The PDK used here is ASAP7 with modified .lib files: the timing, capacitance and power values were changed, while the .lef, .gds and wire RC files are unchanged. All results below are for the modified .lib, and differ from what the original PDK gives.

==> src/rtl/fetch_ctrl_if.sv <==
// fetch_ctrl_if: bundles the instruction-memory port, the output handshake and the
// control inputs of the fetch controller.
//   master : the fetch controller (drives imem_addr, out_*, halted, inst_count)
//   slave  : memory / consumer / control side
interface fetch_ctrl_if;
    logic        start;
    logic [4:0]  imem_addr;
    logic [31:0] imem_inst;
    logic        out_valid;
    logic        out_ready;
    logic [31:0] out_inst;
    logic [4:0]  out_pc;
    logic        redirect;
    logic [4:0]  redirect_pc;
    logic        halted;
    logic [7:0]  inst_count;

    modport master (
        input  start, imem_inst, out_ready, redirect, redirect_pc,
        output imem_addr, out_valid, out_inst, out_pc, halted, inst_count
    );

    modport slave (
        output start, imem_inst, out_ready, redirect, redirect_pc,
        input  imem_addr, out_valid, out_inst, out_pc, halted, inst_count
    );
endinterface

==> src/rtl/fetch_ctrl.sv <==
// fetch_ctrl: sequential instruction fetch with a one-entry valid/ready output stage.
// Fetches from START_ADDR upward, presents each word with its address, stops on a zero
// word or after LAST_ADDR, and restarts from redirect_pc on a redirect.
// Ports:
//   clk   - clock, all state changes on the rising edge
//   rst_n - asynchronous active-low reset
//   bus   - fetch_ctrl_if.master: imem_addr/imem_inst memory port, out_valid/out_ready/
//           out_inst/out_pc output stage, start/redirect/redirect_pc control,
//           halted and inst_count status
module fetch_ctrl #(
    parameter logic [4:0] START_ADDR = 5'd1,
    parameter logic [4:0] LAST_ADDR  = 5'd31
) (
    input  logic         clk,
    input  logic         rst_n,
    fetch_ctrl_if.master bus
);

    typedef enum logic [1:0] {StIdle, StFetch, StHalt} state_e;

    state_e      state_q, state_d;
    logic [4:0]  pc_q, pc_d;
    logic        out_valid_q, out_valid_d;
    logic [31:0] out_inst_q, out_inst_d;
    logic [4:0]  out_pc_q, out_pc_d;
    logic [7:0]  count_q, count_d;

    logic xfer;
    logic capture;
    logic zero_word;

    assign xfer      = out_valid_q && bus.out_ready;
    // The output slot is free (or being emptied this cycle) and no flush is pending.
    assign capture   = (state_q == StFetch) && !bus.redirect && (!out_valid_q || bus.out_ready);
    assign zero_word = (bus.imem_inst == 32'h0);

    // State register
    always_ff @(posedge clk or negedge rst_n) begin
        if (!rst_n) begin
            state_q <= StIdle;
        end else begin
            state_q <= state_d;
        end
    end

    // Next-state logic
    always_comb begin
        state_d = state_q;
        unique case (state_q)
            StIdle: begin
                if (bus.start) state_d = StFetch;
            end
            StFetch: begin
                if (capture && (zero_word || pc_q == LAST_ADDR)) state_d = StHalt;
            end
            StHalt: begin
                if (bus.redirect) state_d = StFetch;
            end
            default: state_d = StIdle;
        endcase
    end

    // FSM outputs
    always_comb begin
        bus.halted = (state_q == StHalt);
    end

    // Datapath registers
    always_ff @(posedge clk or negedge rst_n) begin
        if (!rst_n) begin
            pc_q        <= 5'd0;
            out_valid_q <= 1'b0;
            out_inst_q  <= 32'h0;
            out_pc_q    <= 5'd0;
            count_q     <= 8'd0;
        end else begin
            pc_q        <= pc_d;
            out_valid_q <= out_valid_d;
            out_inst_q  <= out_inst_d;
            out_pc_q    <= out_pc_d;
            count_q     <= count_d;
        end
    end

    // Datapath next-state
    always_comb begin
        pc_d        = pc_q;
        out_valid_d = out_valid_q;
        out_inst_d  = out_inst_q;
        out_pc_d    = out_pc_q;
        count_d     = count_q;

        // A completed transfer empties the slot unless a capture refills it below.
        if (xfer) begin
            out_valid_d = 1'b0;
            if (count_q != 8'hff) count_d = count_q + 8'd1;
        end

        unique case (state_q)
            StIdle: begin
                if (bus.start) pc_d = START_ADDR;
            end
            StFetch, StHalt: begin
                if (bus.redirect) begin
                    out_valid_d = 1'b0;
                    pc_d        = bus.redirect_pc;
                end else if (capture && !zero_word) begin
                    out_valid_d = 1'b1;
                    out_inst_d  = bus.imem_inst;
                    out_pc_d    = pc_q;
                    // LAST_ADDR halts instead of wrapping back to the zero entry.
                    if (pc_q != LAST_ADDR) pc_d = pc_q + 5'd1;
                end
            end
            default: ;
        endcase
    end

    assign bus.imem_addr  = pc_q;
    assign bus.out_valid  = out_valid_q;
    assign bus.out_inst   = out_inst_q;
    assign bus.out_pc     = out_pc_q;
    assign bus.inst_count = count_q;

endmodule

==> src/flat_wrapper.sv <==
// flat-port wrapper written by rule: the top's interface ports become plain ports
module fetch_ctrl_flat 
#(
    parameter logic [4:0] START_ADDR = 5'd1,
    parameter logic [4:0] LAST_ADDR  = 5'd31
)
  (clk, rst_n, bus_start, bus_imem_inst, bus_out_ready, bus_redirect, bus_redirect_pc, bus_imem_addr, bus_out_valid, bus_out_inst, bus_out_pc, bus_halted, bus_inst_count);
  fetch_ctrl_if bus_i ();
  input  logic clk;
  input  logic rst_n;
  input wire logic [$bits(bus_i.start)-1:0] bus_start;
  input wire logic [$bits(bus_i.imem_inst)-1:0] bus_imem_inst;
  input wire logic [$bits(bus_i.out_ready)-1:0] bus_out_ready;
  input wire logic [$bits(bus_i.redirect)-1:0] bus_redirect;
  input wire logic [$bits(bus_i.redirect_pc)-1:0] bus_redirect_pc;
  output wire logic [$bits(bus_i.imem_addr)-1:0] bus_imem_addr;
  output wire logic [$bits(bus_i.out_valid)-1:0] bus_out_valid;
  output wire logic [$bits(bus_i.out_inst)-1:0] bus_out_inst;
  output wire logic [$bits(bus_i.out_pc)-1:0] bus_out_pc;
  output wire logic [$bits(bus_i.halted)-1:0] bus_halted;
  output wire logic [$bits(bus_i.inst_count)-1:0] bus_inst_count;
  assign bus_i.start = bus_start;
  assign bus_i.imem_inst = bus_imem_inst;
  assign bus_i.out_ready = bus_out_ready;
  assign bus_i.redirect = bus_redirect;
  assign bus_i.redirect_pc = bus_redirect_pc;
  assign bus_imem_addr = bus_i.imem_addr;
  assign bus_out_valid = bus_i.out_valid;
  assign bus_out_inst = bus_i.out_inst;
  assign bus_out_pc = bus_i.out_pc;
  assign bus_halted = bus_i.halted;
  assign bus_inst_count = bus_i.inst_count;
  fetch_ctrl #(.START_ADDR(START_ADDR), .LAST_ADDR(LAST_ADDR)) u_core (.clk(clk), .rst_n(rst_n), .bus(bus_i));
endmodule
==> config.mk <==
export PLATFORM = asap7
export DESIGN_NAME = fetch_ctrl_flat
export DESIGN_NICKNAME = d
export VERILOG_FILES = /design/src/rtl/fetch_ctrl_if.sv /design/src/rtl/fetch_ctrl.sv /design/src/flat_wrapper.sv
export SDC_FILE = /design/constraint.sdc
export NUM_CORES = 1
export LEC_CHECK = 0
export ABC_AREA = 1
export ABC_CLOCK_PERIOD_IN_PS = 429
export BUFFER_PORTS_ARGS = -buffer_cell BUFx2_ASAP7_75t_R
export CAP_MARGIN = 20
export CORE_MARGIN = 1
export CORE_UTILIZATION = 35
export CORNER = TC
export CTS_CLUSTER_DIAMETER = 50
export DETAILED_ROUTE_END_ITERATION = 10
export GPL_TIMING_DRIVEN = 0
export PLACE_DENSITY = 0.56
export SLEW_MARGIN = 20
export SYNTH_ARGS = -nofsm -noshare
export SYNTH_HDL_FRONTEND = slang
export SYNTH_SLANG_ARGS = --single-unit
export TC_NLDM_LIB_FILES = /design/modified/asap7sc7p5t_AO_RVT_TT_nldm_211120.lib /design/modified/asap7sc7p5t_INVBUF_RVT_TT_nldm_220122.lib /design/modified/asap7sc7p5t_OA_RVT_TT_nldm_211120.lib /design/modified/asap7sc7p5t_SIMPLE_RVT_TT_nldm_211120.lib /design/modified/asap7sc7p5t_SEQ_RVT_TT_nldm_220123.lib
==> constraint.sdc <==
# times in ps, capacitances in fF
create_clock -name clk -period 429 [get_ports clk]
set_input_delay 42.9 -clock clk [delete_from_list [all_inputs] [get_ports clk]]
set_output_delay 42.9 -clock clk [all_outputs]
set_load 2 [all_outputs]
==> asap7_excerpts/config.mk <==
# Excerpt of asap7/config.mk
# The design's config.mk overrides what is set with ?=.
export DONT_USE_CELLS          = *x1p*_ASAP7* *xp*_ASAP7*
export DONT_USE_CELLS          += SDF* ICG*
export PLACE_DENSITY ?= 0.60
export MIN_ROUTING_LAYER       ?= M2
export MIN_CLK_ROUTING_LAYER   ?= M4
export MAX_ROUTING_LAYER       ?= M7
==> asap7_excerpts/tech.lef <==
# Excerpt of asap7/lef/asap7_tech_1x_201209.lef
LAYER M2
  TYPE ROUTING ;
  DIRECTION HORIZONTAL ;
  WIDTH 0.018 ;
  PITCH 0.045 0.036 ;
END M2
LAYER M3
  TYPE ROUTING ;
  DIRECTION VERTICAL ;
  PITCH 0.036 ;
  WIDTH 0.018 ;
END M3
LAYER M4
  TYPE ROUTING ;
  DIRECTION HORIZONTAL ;
  PITCH 0.048 ;
  WIDTH 0.024 ;
END M4
LAYER M5
  TYPE ROUTING ;
  DIRECTION VERTICAL ;
  PITCH 0.048 ;
  WIDTH 0.024 ;
END M5
LAYER M6
  TYPE ROUTING ;
  DIRECTION HORIZONTAL ;
  PITCH 0.064 ;
  WIDTH 0.032 ;
END M6
LAYER M7
  TYPE ROUTING ;
  DIRECTION VERTICAL ;
  PITCH 0.064 ;
  WIDTH 0.032 ;
  TYPE ROUTING ;
  DIRECTION VERTICAL ;
END M7
# Excerpt of asap7/lef/asap7sc7p5t_28_R_1x_220121a.lef
SITE asap7sc7p5t
  CLASS CORE ;
  SIZE 0.054 BY 0.270 ;
END asap7sc7p5t
==> asap7_excerpts/setRC.tcl <==
# Excerpt of asap7/setRC.tcl
# kohm/um and fF/um, for estimates until the routed wires are extracted.
set_layer_rc -layer M2 -resistance 4.62311E-02 -capacitance 1.84542E-01
set_layer_rc -layer M3 -resistance 3.63251E-02 -capacitance 1.53955E-01
set_layer_rc -layer M4 -resistance 2.03083E-02 -capacitance 1.89434E-01
set_layer_rc -layer M5 -resistance 1.93005E-02 -capacitance 1.71593E-01
set_layer_rc -layer M6 -resistance 1.18619E-02 -capacitance 1.76146E-01
set_layer_rc -layer M7 -resistance 1.25311E-02 -capacitance 1.47030E-01
set_wire_rc -signal -resistance 3.23151E-02 -capacitance 1.73323E-01
set_wire_rc -clock -resistance 5.13971E-02 -capacitance 1.44549E-01
==> asap7_excerpts/modified/cells.lib <==
/* Modified .lib (not the original ASAP7 values) */
/* Excerpt of the modified library that the flow read. It holds, for a selection of cell families,
   the type with the most instances after synthesis of run 1. Some cells of the worst setup path
   after layout of run 1 are included. Delay tables are given for some arcs of that path, cut to the
   rows and columns near its slews and loads. Where several tables fit an arc's edges, the slowest
   sets its delay; tables that set no delay on this path are left out. The other tables are samples,
   cut to their first index points. Units and nominal conditions, the same in each file, are given
   once. Everything else is left out. */
/* /design/modified/asap7sc7p5t_AO_RVT_TT_nldm_211120.lib (modified) */
library (asap7sc7p5t_AO_RVT_TT_nldm_211120) {
  delay_model : table_lookup;
  capacitive_load_unit (1,ff);
  leakage_power_unit : "1pW";
  time_unit : "1ps";
  voltage_unit : "1V";
  input_threshold_pct_fall : 50;
  input_threshold_pct_rise : 50;
  nom_voltage : 0.7;
  output_threshold_pct_fall : 50;
  output_threshold_pct_rise : 50;
  slew_lower_threshold_pct_fall : 10;
  slew_lower_threshold_pct_rise : 10;
  slew_upper_threshold_pct_fall : 90;
  slew_upper_threshold_pct_rise : 90;
  lu_table_template (delay_template_7x7_x1) {
    variable_1 : input_net_transition;
    variable_2 : total_output_net_capacitance;
  }
  power_lut_template (power_template_7x7_x1) {
    variable_1 : input_transition_time;
    variable_2 : total_output_net_capacitance;
  }
  cell (AO21x2_ASAP7_75t_R) {
    area : 0.10206;
    leakage_power () {
      value : 190.337;
    }
    pin (Y) {
      direction : output;
      function : "(A1 * A2) + (B)";
      max_capacitance : 92.16;
      timing () {
        related_pin : "B";
        timing_sense : positive_unate;
        timing_type : combinational;
        when : "(!A1 * A2)";
        cell_rise (delay_template_7x7_x1) {
          index_1 ("10, 20, 40");
          index_2 ("1.44, 2.88, 5.76");
          values ( \
            "12.5621, 14.9341, 19.2251", \
            "14.8987, 17.2517, 21.5668", \
            "18.5559, 20.8888, 25.321" \
          );
        }
      }
      internal_power () {
        related_pin : "B";
        when : "(!A1 * !A2)";
        rise_power (power_template_7x7_x1) {
          index_1 ("5, 10");
          index_2 ("1.44, 2.88");
          values ( \
            "0.152097, 0.159669", \
            "0.148854, 0.156071" \
          );
        }
      }
    }
    pin (A1) {
      direction : input;
      capacitance : 0.567466;
      rise_capacitance : 0.567466;
      fall_capacitance : 0.559741;
    }
    pin (A2) {
      direction : input;
      capacitance : 0.583236;
      rise_capacitance : 0.583236;
      fall_capacitance : 0.582826;
    }
    pin (B) {
      direction : input;
      capacitance : 0.583895;
      rise_capacitance : 0.57651;
      fall_capacitance : 0.583895;
    }
  }
}
/* /design/modified/asap7sc7p5t_INVBUF_RVT_TT_nldm_220122.lib (modified) */
library (asap7sc7p5t_INVBUF_RVT_TT_nldm_211120) {
  lu_table_template (delay_template_7x7_x1) {
    variable_1 : input_net_transition;
    variable_2 : total_output_net_capacitance;
  }
  cell (BUFx3_ASAP7_75t_R) {
    area : 0.08748;
    leakage_power () {
      value : 120.735;
    }
    pin (Y) {
      direction : output;
      function : "A";
      max_capacitance : 92.16;
    }
    pin (A) {
      direction : input;
      capacitance : 0.711437;
      rise_capacitance : 0.711437;
      fall_capacitance : 0.71141;
    }
  }
  cell (BUFx6f_ASAP7_75t_R) {
    area : 0.1458;
    pin (Y) {
      direction : output;
      function : "A";
      max_capacitance : 184.32;
      timing () {
        related_pin : "A";
        timing_sense : positive_unate;
        timing_type : combinational;
        cell_fall (delay_template_7x7_x1) {
          index_1 ("5, 10");
          index_2 ("2.88, 5.76");
          values ( \
            "14.2702, 16.2939", \
            "15.9172, 17.9426" \
          );
        }
      }
    }
    pin (A) {
      direction : input;
      capacitance : 1.35924;
      rise_capacitance : 1.35791;
      fall_capacitance : 1.35924;
    }
  }
  cell (INVx1_ASAP7_75t_R) {
    area : 0.04374;
    leakage_power () {
      value : 31.2069;
    }
    pin (Y) {
      direction : output;
      function : "!A";
      max_capacitance : 46.08;
    }
    pin (A) {
      direction : input;
      capacitance : 0.675722;
      rise_capacitance : 0.675722;
      fall_capacitance : 0.675415;
    }
  }
  cell (INVx2_ASAP7_75t_R) {
    area : 0.05832;
    pin (Y) {
      direction : output;
      function : "!A";
      max_capacitance : 92.16;
      timing () {
        related_pin : "A";
        timing_sense : negative_unate;
        timing_type : combinational;
        cell_rise (delay_template_7x7_x1) {
          index_1 ("10, 20, 40");
          index_2 ("5.76, 11.52");
          values ( \
            "19.6513, 32.9113", \
            "24.1054, 37.251", \
            "32.261, 45.9362" \
          );
        }
      }
    }
    pin (A) {
      direction : input;
      capacitance : 1.30016;
      rise_capacitance : 1.30016;
      fall_capacitance : 1.29885;
    }
  }
}
/* /design/modified/asap7sc7p5t_OA_RVT_TT_nldm_211120.lib (modified) */
library (asap7sc7p5t_OA_RVT_TT_nldm_211120) {
  lu_table_template (delay_template_7x7_x1) {
    variable_1 : input_net_transition;
    variable_2 : total_output_net_capacitance;
  }
  cell (OAI22x1_ASAP7_75t_R) {
    area : 0.1458;
    leakage_power () {
      value : 128.439;
    }
    pin (Y) {
      direction : output;
      function : "(!A1 * !A2) + (!B1 * !B2)";
      max_capacitance : 46.08;
      timing () {
        related_pin : "A1";
        timing_sense : negative_unate;
        timing_type : combinational;
        cell_rise (delay_template_7x7_x1) {
          index_1 ("5, 10, 20");
          index_2 ("0.72, 1.44, 2.88");
          values ( \
            "11.0468, 14.2092, 20.3838", \
            "12.3795, 15.5513, 21.7763", \
            "14.8223, 18.2838, 24.5437" \
          );
        }
      }
    }
    pin (A1) {
      direction : input;
      capacitance : 1.01676;
      rise_capacitance : 1.00151;
      fall_capacitance : 1.01676;
    }
    pin (A2) {
      direction : input;
      capacitance : 1.14779;
      rise_capacitance : 1.14779;
      fall_capacitance : 1.14598;
    }
    pin (B1) {
      direction : input;
      capacitance : 0.929811;
      rise_capacitance : 0.928216;
      fall_capacitance : 0.929811;
    }
    pin (B2) {
      direction : input;
      capacitance : 1.0657;
      rise_capacitance : 1.0657;
      fall_capacitance : 1.05099;
    }
  }
}
/* /design/modified/asap7sc7p5t_SIMPLE_RVT_TT_nldm_211120.lib (modified) */
library (asap7sc7p5t_SIMPLE_RVT_TT_nldm_211120) {
  lu_table_template (delay_template_7x7_x1) {
    variable_1 : input_net_transition;
    variable_2 : total_output_net_capacitance;
  }
  power_lut_template (power_template_7x7_x1) {
    variable_1 : input_transition_time;
    variable_2 : total_output_net_capacitance;
  }
  cell (AND3x1_ASAP7_75t_R) {
    area : 0.08748;
    leakage_power () {
      value : 60.456;
    }
    pin (Y) {
      direction : output;
      function : "(A * B * C)";
      max_capacitance : 46.08;
      timing () {
        related_pin : "C";
        timing_sense : positive_unate;
        timing_type : combinational;
        cell_rise (delay_template_7x7_x1) {
          index_1 ("20, 40");
          index_2 ("0.72, 1.44");
          values ( \
            "21.3494, 24.41", \
            "23.7289, 26.8647" \
          );
        }
      }
      internal_power () {
        related_pin : "C";
        rise_power (power_template_7x7_x1) {
          index_1 ("5, 10");
          index_2 ("0.72, 1.44, 2.88");
          values ( \
            "0.0951883, 0.0993406, 0.103803", \
            "0.0920581, 0.0960201, 0.10051" \
          );
        }
      }
    }
    pin (A) {
      direction : input;
      capacitance : 0.666423;
      rise_capacitance : 0.665685;
      fall_capacitance : 0.666423;
    }
    pin (B) {
      direction : input;
      capacitance : 0.624907;
      rise_capacitance : 0.624907;
      fall_capacitance : 0.611444;
    }
    pin (C) {
      direction : input;
      capacitance : 0.624088;
      rise_capacitance : 0.624088;
      fall_capacitance : 0.609383;
    }
  }
  cell (NAND2x1_ASAP7_75t_R) {
    area : 0.08748;
    leakage_power () {
      value : 86.6737;
    }
    pin (Y) {
      direction : output;
      function : "(!A) + (!B)";
      max_capacitance : 46.08;
      timing () {
        related_pin : "A";
        timing_sense : negative_unate;
        timing_type : combinational;
        cell_rise (delay_template_7x7_x1) {
          index_1 ("5, 10, 20");
          index_2 ("0.72, 1.44, 2.88");
          values ( \
            "12.1412, 15.6093, 22.3737", \
            "14.1482, 17.7302, 24.472", \
            "18.4283, 21.9428, 28.7681" \
          );
        }
      }
    }
    pin (A) {
      direction : input;
      capacitance : 1.0694;
      rise_capacitance : 1.0694;
      fall_capacitance : 1.03029;
    }
    pin (B) {
      direction : input;
      capacitance : 1.06956;
      rise_capacitance : 1.06795;
      fall_capacitance : 1.06956;
    }
  }
  cell (NOR2x1_ASAP7_75t_R) {
    area : 0.08748;
    leakage_power () {
      value : 61.5471;
    }
    pin (Y) {
      direction : output;
      function : "(!A * !B)";
      max_capacitance : 46.08;
      timing () {
        related_pin : "A";
        timing_sense : negative_unate;
        timing_type : combinational;
        cell_rise (delay_template_7x7_x1) {
          index_1 ("5, 10, 20");
          index_2 ("0.72, 1.44, 2.88");
          values ( \
            "10.5406, 13.727, 20.0043", \
            "12.2483, 15.4599, 21.7698", \
            "14.9596, 18.5332, 24.877" \
          );
        }
      }
    }
    pin (A) {
      direction : input;
      capacitance : 1.07146;
      rise_capacitance : 1.03121;
      fall_capacitance : 1.07146;
    }
    pin (B) {
      direction : input;
      capacitance : 1.08838;
      rise_capacitance : 1.08838;
      fall_capacitance : 1.08574;
    }
  }
  cell (OR2x2_ASAP7_75t_R) {
    area : 0.08748;
    pin (Y) {
      direction : output;
      function : "(A) + (B)";
      max_capacitance : 92.16;
      timing () {
        related_pin : "B";
        timing_sense : positive_unate;
        timing_type : combinational;
        cell_fall (delay_template_7x7_x1) {
          index_1 ("10, 20");
          index_2 ("1.44, 2.88, 5.76");
          values ( \
            "18.074, 20.6419, 24.9127", \
            "20.4913, 23.0596, 27.334" \
          );
        }
      }
    }
    pin (A) {
      direction : input;
      capacitance : 0.430709;
      rise_capacitance : 0.421139;
      fall_capacitance : 0.430709;
    }
    pin (B) {
      direction : input;
      capacitance : 0.442649;
      rise_capacitance : 0.442649;
      fall_capacitance : 0.441625;
    }
  }
  cell (OR3x1_ASAP7_75t_R) {
    area : 0.08748;
    leakage_power () {
      value : 91.8714;
    }
    pin (Y) {
      direction : output;
      function : "(A) + (B) + (C)";
      max_capacitance : 46.08;
    }
    pin (A) {
      direction : input;
      capacitance : 0.502783;
      rise_capacitance : 0.502783;
      fall_capacitance : 0.501;
    }
    pin (B) {
      direction : input;
      capacitance : 0.470103;
      rise_capacitance : 0.460482;
      fall_capacitance : 0.470103;
    }
    pin (C) {
      direction : input;
      capacitance : 0.470346;
      rise_capacitance : 0.459827;
      fall_capacitance : 0.470346;
    }
  }
  cell (TIEHIx1_ASAP7_75t_R) {
    area : 0.04374;
    leakage_power () {
      value : 0.832991;
    }
    pin (H) {
      direction : output;
      function : "1";
    }
  }
  cell (XOR2x2_ASAP7_75t_R) {
    area : 0.16038;
    leakage_power () {
      value : 201.008;
    }
    pin (Y) {
      direction : output;
      function : "(A * !B) + (!A * B)";
      max_capacitance : 92.16;
      timing () {
        related_pin : "A";
        timing_sense : positive_unate;
        timing_type : combinational;
        when : "!B";
        cell_rise (delay_template_7x7_x1) {
          index_1 ("5, 10, 20");
          index_2 ("1.44, 2.88");
          values ( \
            "24.4132, 28.5535", \
            "25.6916, 29.8292", \
            "28.0622, 32.1804" \
          );
        }
      }
    }
    pin (A) {
      direction : input;
      capacitance : 0.782711;
      rise_capacitance : 0.713275;
      fall_capacitance : 0.782711;
    }
    pin (B) {
      direction : input;
      capacitance : 0.826226;
      rise_capacitance : 0.826226;
      fall_capacitance : 0.819686;
    }
  }
}
/* /design/modified/asap7sc7p5t_SEQ_RVT_TT_nldm_220123.lib (modified) */
library (asap7sc7p5t_SEQ_RVT_TT_nldm_220123) {
  lu_table_template (delay_template_7x7) {
    variable_1 : input_net_transition;
    variable_2 : total_output_net_capacitance;
  }
  power_lut_template (passive_power_template_7x1) {
    variable_1 : input_transition_time;
  }
  cell (DFFASRHQNx1_ASAP7_75t_R) {
    area : 0.37908;
    leakage_power () {
      value : 216.416;
    }
    pin (QN) {
      direction : output;
      function : "IQN";
      max_capacitance : 46.08;
      timing () {
        related_pin : "CLK";
        timing_sense : non_unate;
        timing_type : rising_edge;
        cell_rise (delay_template_7x7) {
          index_1 ("10, 20, 40");
          index_2 ("1.44, 2.88");
          values ( \
            "37.2452, 42.7075", \
            "39.4037, 44.8601", \
            "42.9642, 48.4275" \
          );
        }
      }
    }
    pin (CLK) {
      direction : input;
      capacitance : 0.564737;
      rise_capacitance : 0.564737;
      fall_capacitance : 0.562537;
      internal_power () {
        when : "(!D * !RESETN * !SETN * !QN)";
        rise_power (passive_power_template_7x1) {
          index_1 ("5, 10, 20");
          values ( \
            "0.256333, 0.253544, 0.248859" \
          );
        }
      }
    }
    pin (D) {
      direction : input;
      capacitance : 0.685248;
      rise_capacitance : 0.685248;
      fall_capacitance : 0.681681;
    }
    pin (RESETN) {
      direction : input;
      capacitance : 0.902544;
      rise_capacitance : 0.902544;
      fall_capacitance : 0.899535;
    }
    pin (SETN) {
      direction : input;
      capacitance : 1.31693;
      rise_capacitance : 1.31423;
      fall_capacitance : 1.31693;
    }
    ff (IQN,IQNN) {
      clear : "!SETN";
      clocked_on : "CLK";
      next_state : "!D";
      preset : "!RESETN";
    }
  }
}
The following results are with the modified .lib, not the original.
# == Cells and area after synthesis of run 1, for the excerpt's cell types ==
# synth_cell_usage
lib_cell,n,total_area_um2
INVx1,59,2.581
DFFASRHQNx1,53,20.091
AND3x1,33,2.887
AO21x2,31,3.164
NOR2x1,24,2.100
XOR2x2,7,1.123
NAND2x1,5,0.437
OR3x1,5,0.437
INVx2,5,0.292
BUFx3,4,0.350
BUFx6f,3,0.437
OAI22x1,1,0.146
OR2x2,1,0.087
TIEHIx1,1,0.044
types not in the excerpt (11),67,6.926
total,299,41.101

# == Slew, load and delay along the final worst setup path of run 1 ==
# With extracted wires. A load is pins plus wire; the timer also models wire resistance, so a delay can differ from the table's value at that load.
# layout_launch
path_kind,register to register
launch_clk_at_ps,55.3
# layout_arcs
lib_cell,arc,edge_in_out,wire_delay_in_ps,input_transition_ps,fanout,output_load_fF,cell_delay_ps
DFFASRHQNx1,CLK to QN,rise to rise,0.0,29.6,3,2.80,46.1
INVx2,A to Y,rise to fall,0.2,25.0,4,2.93,16.3
OR2x2,B to Y,fall to fall,0.2,18.3,1,1.46,20.1
BUFx6f,A to Y,fall to fall,0.1,8.6,5,4.85,16.7
OR3x1,A to Y,fall to fall,0.2,9.5,2,2.13,24.8
INVx2,A to Y,fall to rise,0.2,16.6,7,5.87,22.4
BUFx3,A to Y,rise to rise,1.0,34.6,10,7.87,29.7
AND3x1,C to Y,rise to rise,0.8,26.3,1,0.72,22.1
AO21x2,B to Y,rise to rise,0.1,10.5,1,1.04,12.0
# layout_path_end
arrival_time_ps,268.3
required_ps,471.9
setup_slack_ps,203.6

The following results are with the modified .lib, not the original.
==> out/results.tsv, run 1 <==
metric	value	unit
die_area	165	µm²
h-tree-depth	2	
via_per_inst	5.70	
layout_min_cycle_time	225	ps
max_freq	4440	MHz
cts_buffer_depth	2	
post_cts_resized	0	
yosys_most_used_dff	DFFASRHQNx1	
synth_comb_area_leader	simple AND/OR/NAND/NOR gates	
yosys-top-cells-count	INVx1, DFFASRHQNx1, AND3x1, AO21x2, NOR2x1	
ys_seq_area_share	48.9	%
grt_max_degree	54	
dr.pass1.iters	2	
yosys-top-cells-area	DFFASRHQNx1, AO21x2, AND3x1	
route.detailed.drc	0	
setup_violations	0	
synth.cell_area	41.1	µm²
synth_cells	299	
coreArea	114	µm²
die_x	12.8	µm
post_drt_wl_per_cell	1.63	µm
fin_skew	4.77	ps
seqPwrFrac	37.1	%
drtAntennaViolNets	0	
clkSinkCount	53	
power_frac_clock	10.8	%
place.gp.congestion	0.526	
slew_headroom	78.4	%
worst_ep_required_time	472	ps
cap_violations	0	
pre_cts_slack	192	ps
synth_area_per_cell	0.137	µm²
p_leak	27.1	nW
syn2layout_area_growth	31.3	%
diodes	0	
num_rows	39	
worstSetupPathType	register to register	
wl_m3	391	µm
synth_adder_area_share	0	%
crit_path_start_kind	register	
fillers	672	
wl_m4	77	µm
synth-simple-area-share	19.7	%
combinationalPowerShare	52.1	%
switching_power	0.000292	W
hpwlAfterDp	676	µm
critPathMaxFanout	10	
m2_length	352	µm
overflow	0	
port_buffers	93	
worst_slew_pin_slew	69.2	ps
setup_slack	204	ps
synth_compound_area_share	18.0	%
wl	872	µm
power_density	13100	nW/µm²
ys_ff_latch	53	
vias	3044	
numCtsBuffers	5	
root_buffer	BUFx4	
outcome	finished clean	
clock_latency	55	ps
start_util	36.1	%
finalMaxSlewViolations	0	
cts.clk_slew.worst_paths	30	ps
critPathArrivalTime	268	ps
die_h	12.8	µm
yosysTopAreaCell	DFFASRHQNx1	
drt_iter0_markers	26	
hold_slack	2.55	ps
end_kind	register	
yosysTopAreaCellShare	48.9	%
hold_path.class	primary input to register	
hold_viol	0	
setup-tns-final	0	ps
rsz0062_at_grt	false	
io_pins	94	
cts_tree	done	
async_flop_share	100	%
grt_pass1_vias	2980	
vdd_drop_max	4.13	mV
p_sw_share	41.5	%
internal-power	0.000412	W
ys_warn_count	1	
grt_util_all_layers	6.59	%
finalCritPeriodShare	52.6	%
yosysMostFrequentCell	INVx1	
synthXorXnorAreaFrac	2.73	%
drive_above_1_share	40.1	%
synth.distinct_cells	25	
grt_pass1_wl	1.40	mm
final_nets	497	
top_layer	M5	
## critical path, stage by stage (launching register included)
cell and delay [ps]:
DFFASRHQNx1 46, INVx2 16, OR2x2 20, BUFx6f 17, OR3x1 25, INVx2 22, BUFx3 30, AND3x1 22
AO21x2 12
## layout make-up
cell class	count	area (µm²)	share of cell area [%]
multi-input cells	168	16.6	30.8
inverters	64	2.87	5.32
clock inverters	1	0.0875	0.162
plain buffers	13	1.50	2.78
tie cells	53	2.32	4.30
well taps	78	2.27	4.22
clock buffers	7	0.700	1.30
repair buffers	97	7.51	13.9
flip-flops and latches	53	20.1	37.2
## repair_timing
item                       in CTS  in global routing
setup endpoints to repair       0                  0
hold endpoints to repair        0                  9
hold buffers                    0                  2
setup buffers                   0                  0
## sequential cells by signal, indices dropped and copies added, names as in the netlist
signal                 flops
u_core.bus.imem_addr       5
u_core.bus.inst_count      8
u_core.bus.out_inst       32
u_core.bus.out_pc          5
u_core.bus.out_valid       1
u_core.state_q             2
## metrics by stage
stage	total power [W]	area (µm²)	util [%]	instances
floorplan	0.000537	43.4	-	351
global placement	0.000635	52.4	46.1	522
detailed placement	0.000636	52.4	46.1	522
CTS	0.000711	53.2	46.8	530
global route	0.000737	53.9	47.4	534
finish	0.000704	53.9	47.4	534
## logic make-up after synthesis
| kind of cell | Yosys count |
|---|---|
| AOI/OAI and AO/OA | 70 |
| xor gates and xnor gates | 7 |
| other | 1 |
| DFF | 53 |
| and+or+nand+nor | 91 |
| buffers and inverters | 77 |
## per-layer routing
metal,global-route usage [%],up-vias
M7,0,-
M6,0,0
M5,2.76,0
M4,3.01,59
M3,12.1,140
M2,14.8,1646
M1,-,1199
## power by group through the flow
stage	Sequential (W)	Clock, W	Combinational, W
after detailed placement	0.000266	0	0.000370
after floorplan	0.000262	0	0.000275
after CTS	0.000262	0.0000782	0.000371
after global placement	0.000266	0	0.000369
after global routing	0.000265	0.0000821	0.000390
final	0.000261	0.0000758	0.000367
## worst paths after layout
kind | depth (start not counted) | slack [ps] | from | endpoint
min in group asynchronous | 2 | 12 | rst_n | u_core.bus.out_inst[24]
max | 8 | 204 | u_core.state_q[1] | u_core.bus.out_inst[8]
max reg2reg | 8 | 204 | u_core.state_q[1] | u_core.bus.out_inst[8]
min | 3 | 3 | bus_redirect_pc[1] | u_core.bus.imem_addr[1]
max in group asynchronous | 3 | 358 | rst_n | u_core.bus.out_inst[30]
min reg2reg | 1 | 40 | u_core.bus.inst_count[2] | u_core.bus.inst_count[2]
## layout by cell type (no fill, tap or decap)
master	Yosys	routed
BUFx2	3	99
INVx1	59	59
DFFASRHQNx1	53	53
TIEHIx1	1	53
AND3x1	33	33
AO21x2	31	31
NOR2x1	24	24
AND2x2	20	20
AOI21x1	17	17
AO21x1	15	15
XOR2x2	7	7
INVx2	5	5
NAND2x1	5	5
OR3x1	5	5
BUFx4	0	5
BUFx3	4	4
BUFx6f	3	3
BUFx4f	2	3
AOI22x1	3	3
AO32x1	2	2
AND5x1	2	2
BUFx12f	1	2
NAND2x2	1	1
OR2x2	1	1
OAI21x1	1	1
OAI22x1	1	1
INVx4	0	1
BUFx16f	0	1
Note: power is estimated with default switching activity, not from simulation.
==> run 2: changes to the inputs <==
ABC_CLOCK_PERIOD_IN_PS = 205   (was 429)
PLACE_DENSITY = 0.58   (was 0.56)
clock period = 205 ps   (was 429 ps; I/O delays follow)
The following results are with the modified .lib, not the original.
==> out/results.tsv, run 2 (synthesized netlist as in run 1, its figures left out) <==
metric	value	unit	change
clock_latency	55	ps	about the same
port_buffers	93		unchanged
vias	3292		+8.1%
p_total	0.00153	W	+120%
cts.clk_slew.worst_paths	30	ps	about the same
finalMaxSlewViolations	0		unchanged
cts_buffer_depth	2		unchanged
critPathArrivalTime	247	ps	-21 ps
m3_usage	13.7	%	+1.6 points
grt_max_degree	54		unchanged
placed_area	52.4	µm²	unchanged
register_area	20.1	µm²	unchanged
final_util	51.9	%	+4.5 points
worstSetupPathType	register to register		
combinationalPowerShare	53.7	%	+1.6 points
setup_violations	0		unchanged
hold_path.class	primary input to register		
slew_headroom	84.6	%	+6.2 points
drt_iter0_markers	39		+50%
power_frac_clock	10.3	%	-0.5 points
use_m2	16.1	%	+1.3 points
internal-power	0.000898	W	+120%
crit_path_start_kind	register		
place.gp.congestion	0.543		+3.3%
finalCritPeriodShare	99.4	%	+47 points
multiInputGateArea	16.8	µm²	+1.4%
final_cell_area	59.0	µm²	+9.4%
hold_viol	0		unchanged
rsz0062_at_grt	true		
syn2layout_area_growth	43.6	%	
max_freq	4910	MHz	+11%
root_buffer	BUFx4		
layout_commonest_cell	BUFx2		
layout_common_cells	BUFx2, INVx1, DFFASRHQNx1, TIEHIx1, AND3x1		
crit_chain	INVx2, OR2x2, OR3x1, INVx3, BUFx6f, AND3x1, AO21x2		
die_x	12.8	µm	unchanged
coreArea	114	µm²	unchanged
largest_reg_flops	32		unchanged
grt_pass1_vias	3265		+9.6%
p_sw_share	41.5	%	-0.068 points
switching_power	0.000636	W	+120%
hpwlAfterDp	682	µm	+0.86%
die_area	165	µm²	unchanged
via_per_inst	5.56		-2.4%
overflow	0		unchanged
clkSinkCount	53		unchanged
diodes	0		unchanged
fin_skew	4.80	ps	+0.0304 ps
wl	949	µm	+8.8%
dr.pass1.iters	3		+1
cap_violations	0		unchanged
drive_above_1_share	48.1	%	+7.9 points
layout_min_cycle_time	204	ps	-21.7 ps
cts_tree	done		
outcome	finished clean		
fillers	639		-4.9%
crit_slowest_cell	DFFASRHQNx1		
grtUsagem4	2.82	%	-0.19 points
path_delay_family	simple AND/OR/NAND/NOR gates		
setup_slack	1.28	ps	-202 ps
p_leak	30.6	nW	+13%
grt_pass1_wl	1.52	mm	+8.8%
worst_slew_pin_slew	49.3	ps	-19.9 ps
die_h	12.8	µm	unchanged
grt_util_all_layers	7.13	%	+0.53 points
vdd_drop_max	9.49	mV	+130%
worst_ep_required_time	248	ps	-224 ps
h-tree-depth	2		unchanged
post_drt_wl_per_cell	1.60	µm	-1.8%
numCtsBuffers	5		unchanged
pre_cts_slack	-13.0	ps	-205 ps
io_pins	94		unchanged
num_rows	39		unchanged
final_nets	555		+12%
power_density	26000	nW/µm²	+99%
busiest_layer	M2		
slowest_delay	44	ps	-2 ps
critPathMaxFanout	6		-4
setup-tns-final	0	ps	unchanged
end_kind	register		
drtAntennaViolNets	0		unchanged
seqPwrFrac	35.9	%	-1.2 points
critPathBufInv	3		-1
start_util	36.1	%	unchanged
route.detailed.drc	0		unchanged
run 2: path summary, 6_finish.rpt:
kind	startpoint	endpoint	slack, ps	cells after the start
worst min-delay path	bus_redirect_pc[0]	u_core.bus.imem_addr[0]	2	4
worst max register to register	u_core.state_q[1]	u_core.bus.out_inst[1]	1	7
worst max-delay path	u_core.state_q[1]	u_core.bus.out_inst[1]	1	7
worst min register to register	u_core.bus.inst_count[2]	u_core.bus.inst_count[2]	39	1
min in group asynchronous	rst_n	u_core.state_q[0]	4	3
max in group asynchronous	rst_n	u_core.bus.out_inst[27]	174	3
run 2: worst min-delay path, stage by stage:
cell	delay (ps)
BUFx2	13
BUFx2	16
OAI22x1	12
AOI21x1	7
run 2: metal layers:
layer  routed length, µm  vias to the layer above
M7                     0                        -
M1                     -                     1315
M3                   439                      170
M2                   381                     1757
M4                    82                       50
M6                     0                        0
M5                    45                        0
run 2: what timing repair did:
action                                  4_1_cts  5_1_grt
endpoints found under the hold margin        39        9
endpoints found under the setup margin       34       38
hold buffers                                 43        2
setup buffers                                 7        4
cloned                                        5        0
pin swaps                                     2        9
resized for setup                            17        7
run 2: per-stage QoR:
stage	std cells	hold WS (ps)
floorplan	351	6.96
global placement	522	40.0
detailed placement	522	39.8
CTS	584	2.23
global route	592	1.26
finish	592	2.26
run 2: power groups by stage:
stage	clock, W	combinational [W]	sequential (W)
after floorplan	0	0.000575	0.000549
final	0.000159	0.000825	0.000552
after global routing	0.000172	0.000874	0.000560
after detailed placement	0	0.000775	0.000558
after global placement	0	0.000772	0.000557
after CTS	0.000163	0.000820	0.000549
run 2: area by class of cell:
type	instances	share of cell area, %
timing repair inverter	1	0.0741
sequential	53	34.0
tie	53	3.93
inverter	64	4.97
buffer	12	2.59
timing repair buffer	155	20.7
clock inverter	1	0.124
clock buffer	7	1.26
tap	78	3.85
multi-input combinational	168	28.5
==> run 3: changes to the inputs <==
CORE_UTILIZATION = 40   (was 35)
PLACE_DENSITY = 0.65   (was 0.58)
The following results are with the modified .lib, not the original.
==> out/results.tsv, run 3 (synthesized netlist as in run 1, its figures left out) <==
metric	value	unit	change
outcome	finished, violations left		
violations	negative setup slack		
die_x	12.1	µm	-5.5%
finalCritPeriodShare	100	%	+0.67 points
syn2layout_area_growth	45.3	%	
m2_length	374	µm	-1.8%
finalMaxSlewViolations	0		unchanged
io_pins	94		unchanged
h-tree-depth	2		unchanged
p_leak	31.4	nW	+2.6%
final_nets	565		+1.8%
cts_tree	done		
rr_startpoint	u_core.state_q[1]		
layout_min_cycle_time	205	ps	+1.38 ps
drt_iter0_markers	83		+110%
m3_usage	15.4	%	+1.7 points
crit_slowest_cell	DFFASRHQNx1		
port_buffers	93		unchanged
die_area	147	µm²	-11%
grt_util_all_layers	7.84	%	+0.71 points
cts.clk_slew.worst_paths	51	ps	+21 ps
multiInputGateArea	16.7	µm²	-0.52%
diodes	0		unchanged
clock_latency	57	ps	+2 ps
numCtsBuffers	5		unchanged
placed_area	52.3	µm²	-0.22%
overflow	0		unchanged
grt_pass1_wl	1.52	mm	-0.13%
grt_max_degree	54		unchanged
crit_chain	INVx2, OR2x6, OR3x1, INVx3, BUFx6f, BUFx6f, AND3x1, AO21x2		
critPathArrivalTime	250	ps	+3 ps
busiest_layer	M2		
cts_buffer_depth	2		unchanged
hold_viol	0		unchanged
power_density	25700	nW/µm²	-1.3%
via_per_inst	5.67		+1.9%
wl_m4	71	µm	-13%
drive_above_1_share	48.9	%	+0.80 points
hpwlAfterDp	665	µm	-2.6%
critPathLaunch	u_core.state_q[1]		
layout_common_cells	BUFx2, INVx1, DFFASRHQNx1, TIEHIx1, AND3x1		
use_m2	17.9	%	+1.9 points
crit_path_start_kind	register		
slew_headroom	77.8	%	-6.8 points
fillers	579		-9.4%
critPathMaxFanout	5		-1
worst_slew_pin_slew	70.9	ps	+21.6 ps
vdd_drop_max	8.02	mV	-15%
post_drt_wl_per_cell	1.58	µm	-1.3%
wl	946	µm	-0.32%
coreArea	101	µm²	-11%
setup_slack	-0.0975	ps	-1.38 ps
grtUsagem4	2.50	%	-0.32 points
wl_m3	454	µm	+3.4%
layout_commonest_cell	BUFx2		
vias	3390		+3.0%
end_kind	register		
p_total	0.00153	W	-0.15%
route.detailed.drc	0		unchanged
clkSinkCount	53		unchanged
grt_pass1_vias	3330		+2.0%
path_delay_family	simple AND/OR/NAND/NOR gates		
largest_reg_flops	32		unchanged
hp-start	bus_imem_inst[28]		
num_rows	37		-5.1%
start_util	40.7	%	+4.6 points
critPathBufInv	4		+1
register_area	20.1	µm²	unchanged
final_cell_area	59.7	µm²	+1.2%
setup_violations	1		+1
die_h	12.1	µm	-5.5%
worst_ep_required_time	250	ps	about the same
root_buffer	BUFx2		
crit_path_frequent_cell	BUFx6f		
slowest_delay	47	ps	+3 ps
fin_skew	7.07	ps	+2.27 ps
worstSetupPathType	register to register		
dr.pass1.iters	3		unchanged
rsz0062_at_grt	true		
cap_violations	0		unchanged
place.gp.congestion	0.534		-1.5%
drtAntennaViolNets	0		unchanged
max_freq	4880	MHz	-0.67%
hold_path.class	primary input to register		
==> run 3: final timing paths <==
path | slack (ps) | end | cells after the start
setup / recovery | -0.1 | u_core.bus.out_inst[4] | 8
hold / removal | 4 | u_core.bus.out_inst[28] | 4
setup reg to reg | -0.1 | u_core.bus.out_inst[4] | 8
hold reg to reg | 39 | u_core.bus.inst_count[2] | 1
max in group asynchronous | 150 | u_core.bus.out_inst[3] | 4
min in group asynchronous | 13 | u_core.bus.out_inst[7] | 4
==> run 3: layer usage <==
| layer | part of all wire [%] | vias to the layer above |
|---|---|---|
| M1 | - | 1335 |
| M2 | 40 | 1825 |
| M3 | 48 | 173 |
| M4 | 7.5 | 57 |
| M5 | 4.9 | 0 |
| M6 | 0 | 0 |
| M7 | 0 | - |
==> run 3: timing repair <==
item,in CTS,in global routing
hold buffers,44,9
hold endpoints to repair,40,21
setup endpoints to repair,36,37
setup buffers,11,5
cloned,2,0
resized for setup,23,4
pin swaps,2,3
==> run 3: final cells by class <==
| type | count | area share (%) |
|---|---|---|
| flip-flops and latches | 53 | 33.7 |
| multi-input cells | 168 | 28.0 |
| repair buffers | 166 | 22.3 |
| inverters | 64 | 4.93 |
| tie cells | 53 | 3.88 |
| well taps | 74 | 3.61 |
| plain buffers | 12 | 2.56 |
| clock buffers | 6 | 0.733 |
| clock inverters | 2 | 0.244 |
==> run 3: report_power, final <==
group / internal (W) / switching [W] / leakage [nW]
sequential: 0.000474 / 0.0000739 / 6.86
clock: 0.0000269 / 0.000114 / 0.335
combinational: 0.000390 / 0.000454 / 24.2
total: 0.000891 / 0.000641 / 31.4
==> run 3: metrics by stage <==
stage / std cells / setup slack (ps) / util (%) / hold WS [ps] / TNS, ps
2_1_floorplan: 351 / 1.80 / - / 6.96 / 0
3_3_place_gp: 518 / -11.2 / 51.9 / 39.2 / -301
3_5_place_dp: 518 / -13.3 / 51.9 / 41.0 / -380
4_1_cts: 582 / -1.22 / 57.5 / 0.613 / -8.51
5_1_grt: 598 / -9.05 / 59.2 / 0.196 / -110
6_report: 598 / -0.0975 / 59.2 / 3.83 / -0.0975
==> run 3: worst register-to-register path, stage by stage (launching register included) <==
cell	delay, ps
DFFASRHQNx1	47
INVx2	12
OR2x6	22
OR3x1	27
INVx3	17
BUFx6f	19
BUFx6f	17
AND3x1	20
AO21x2	12
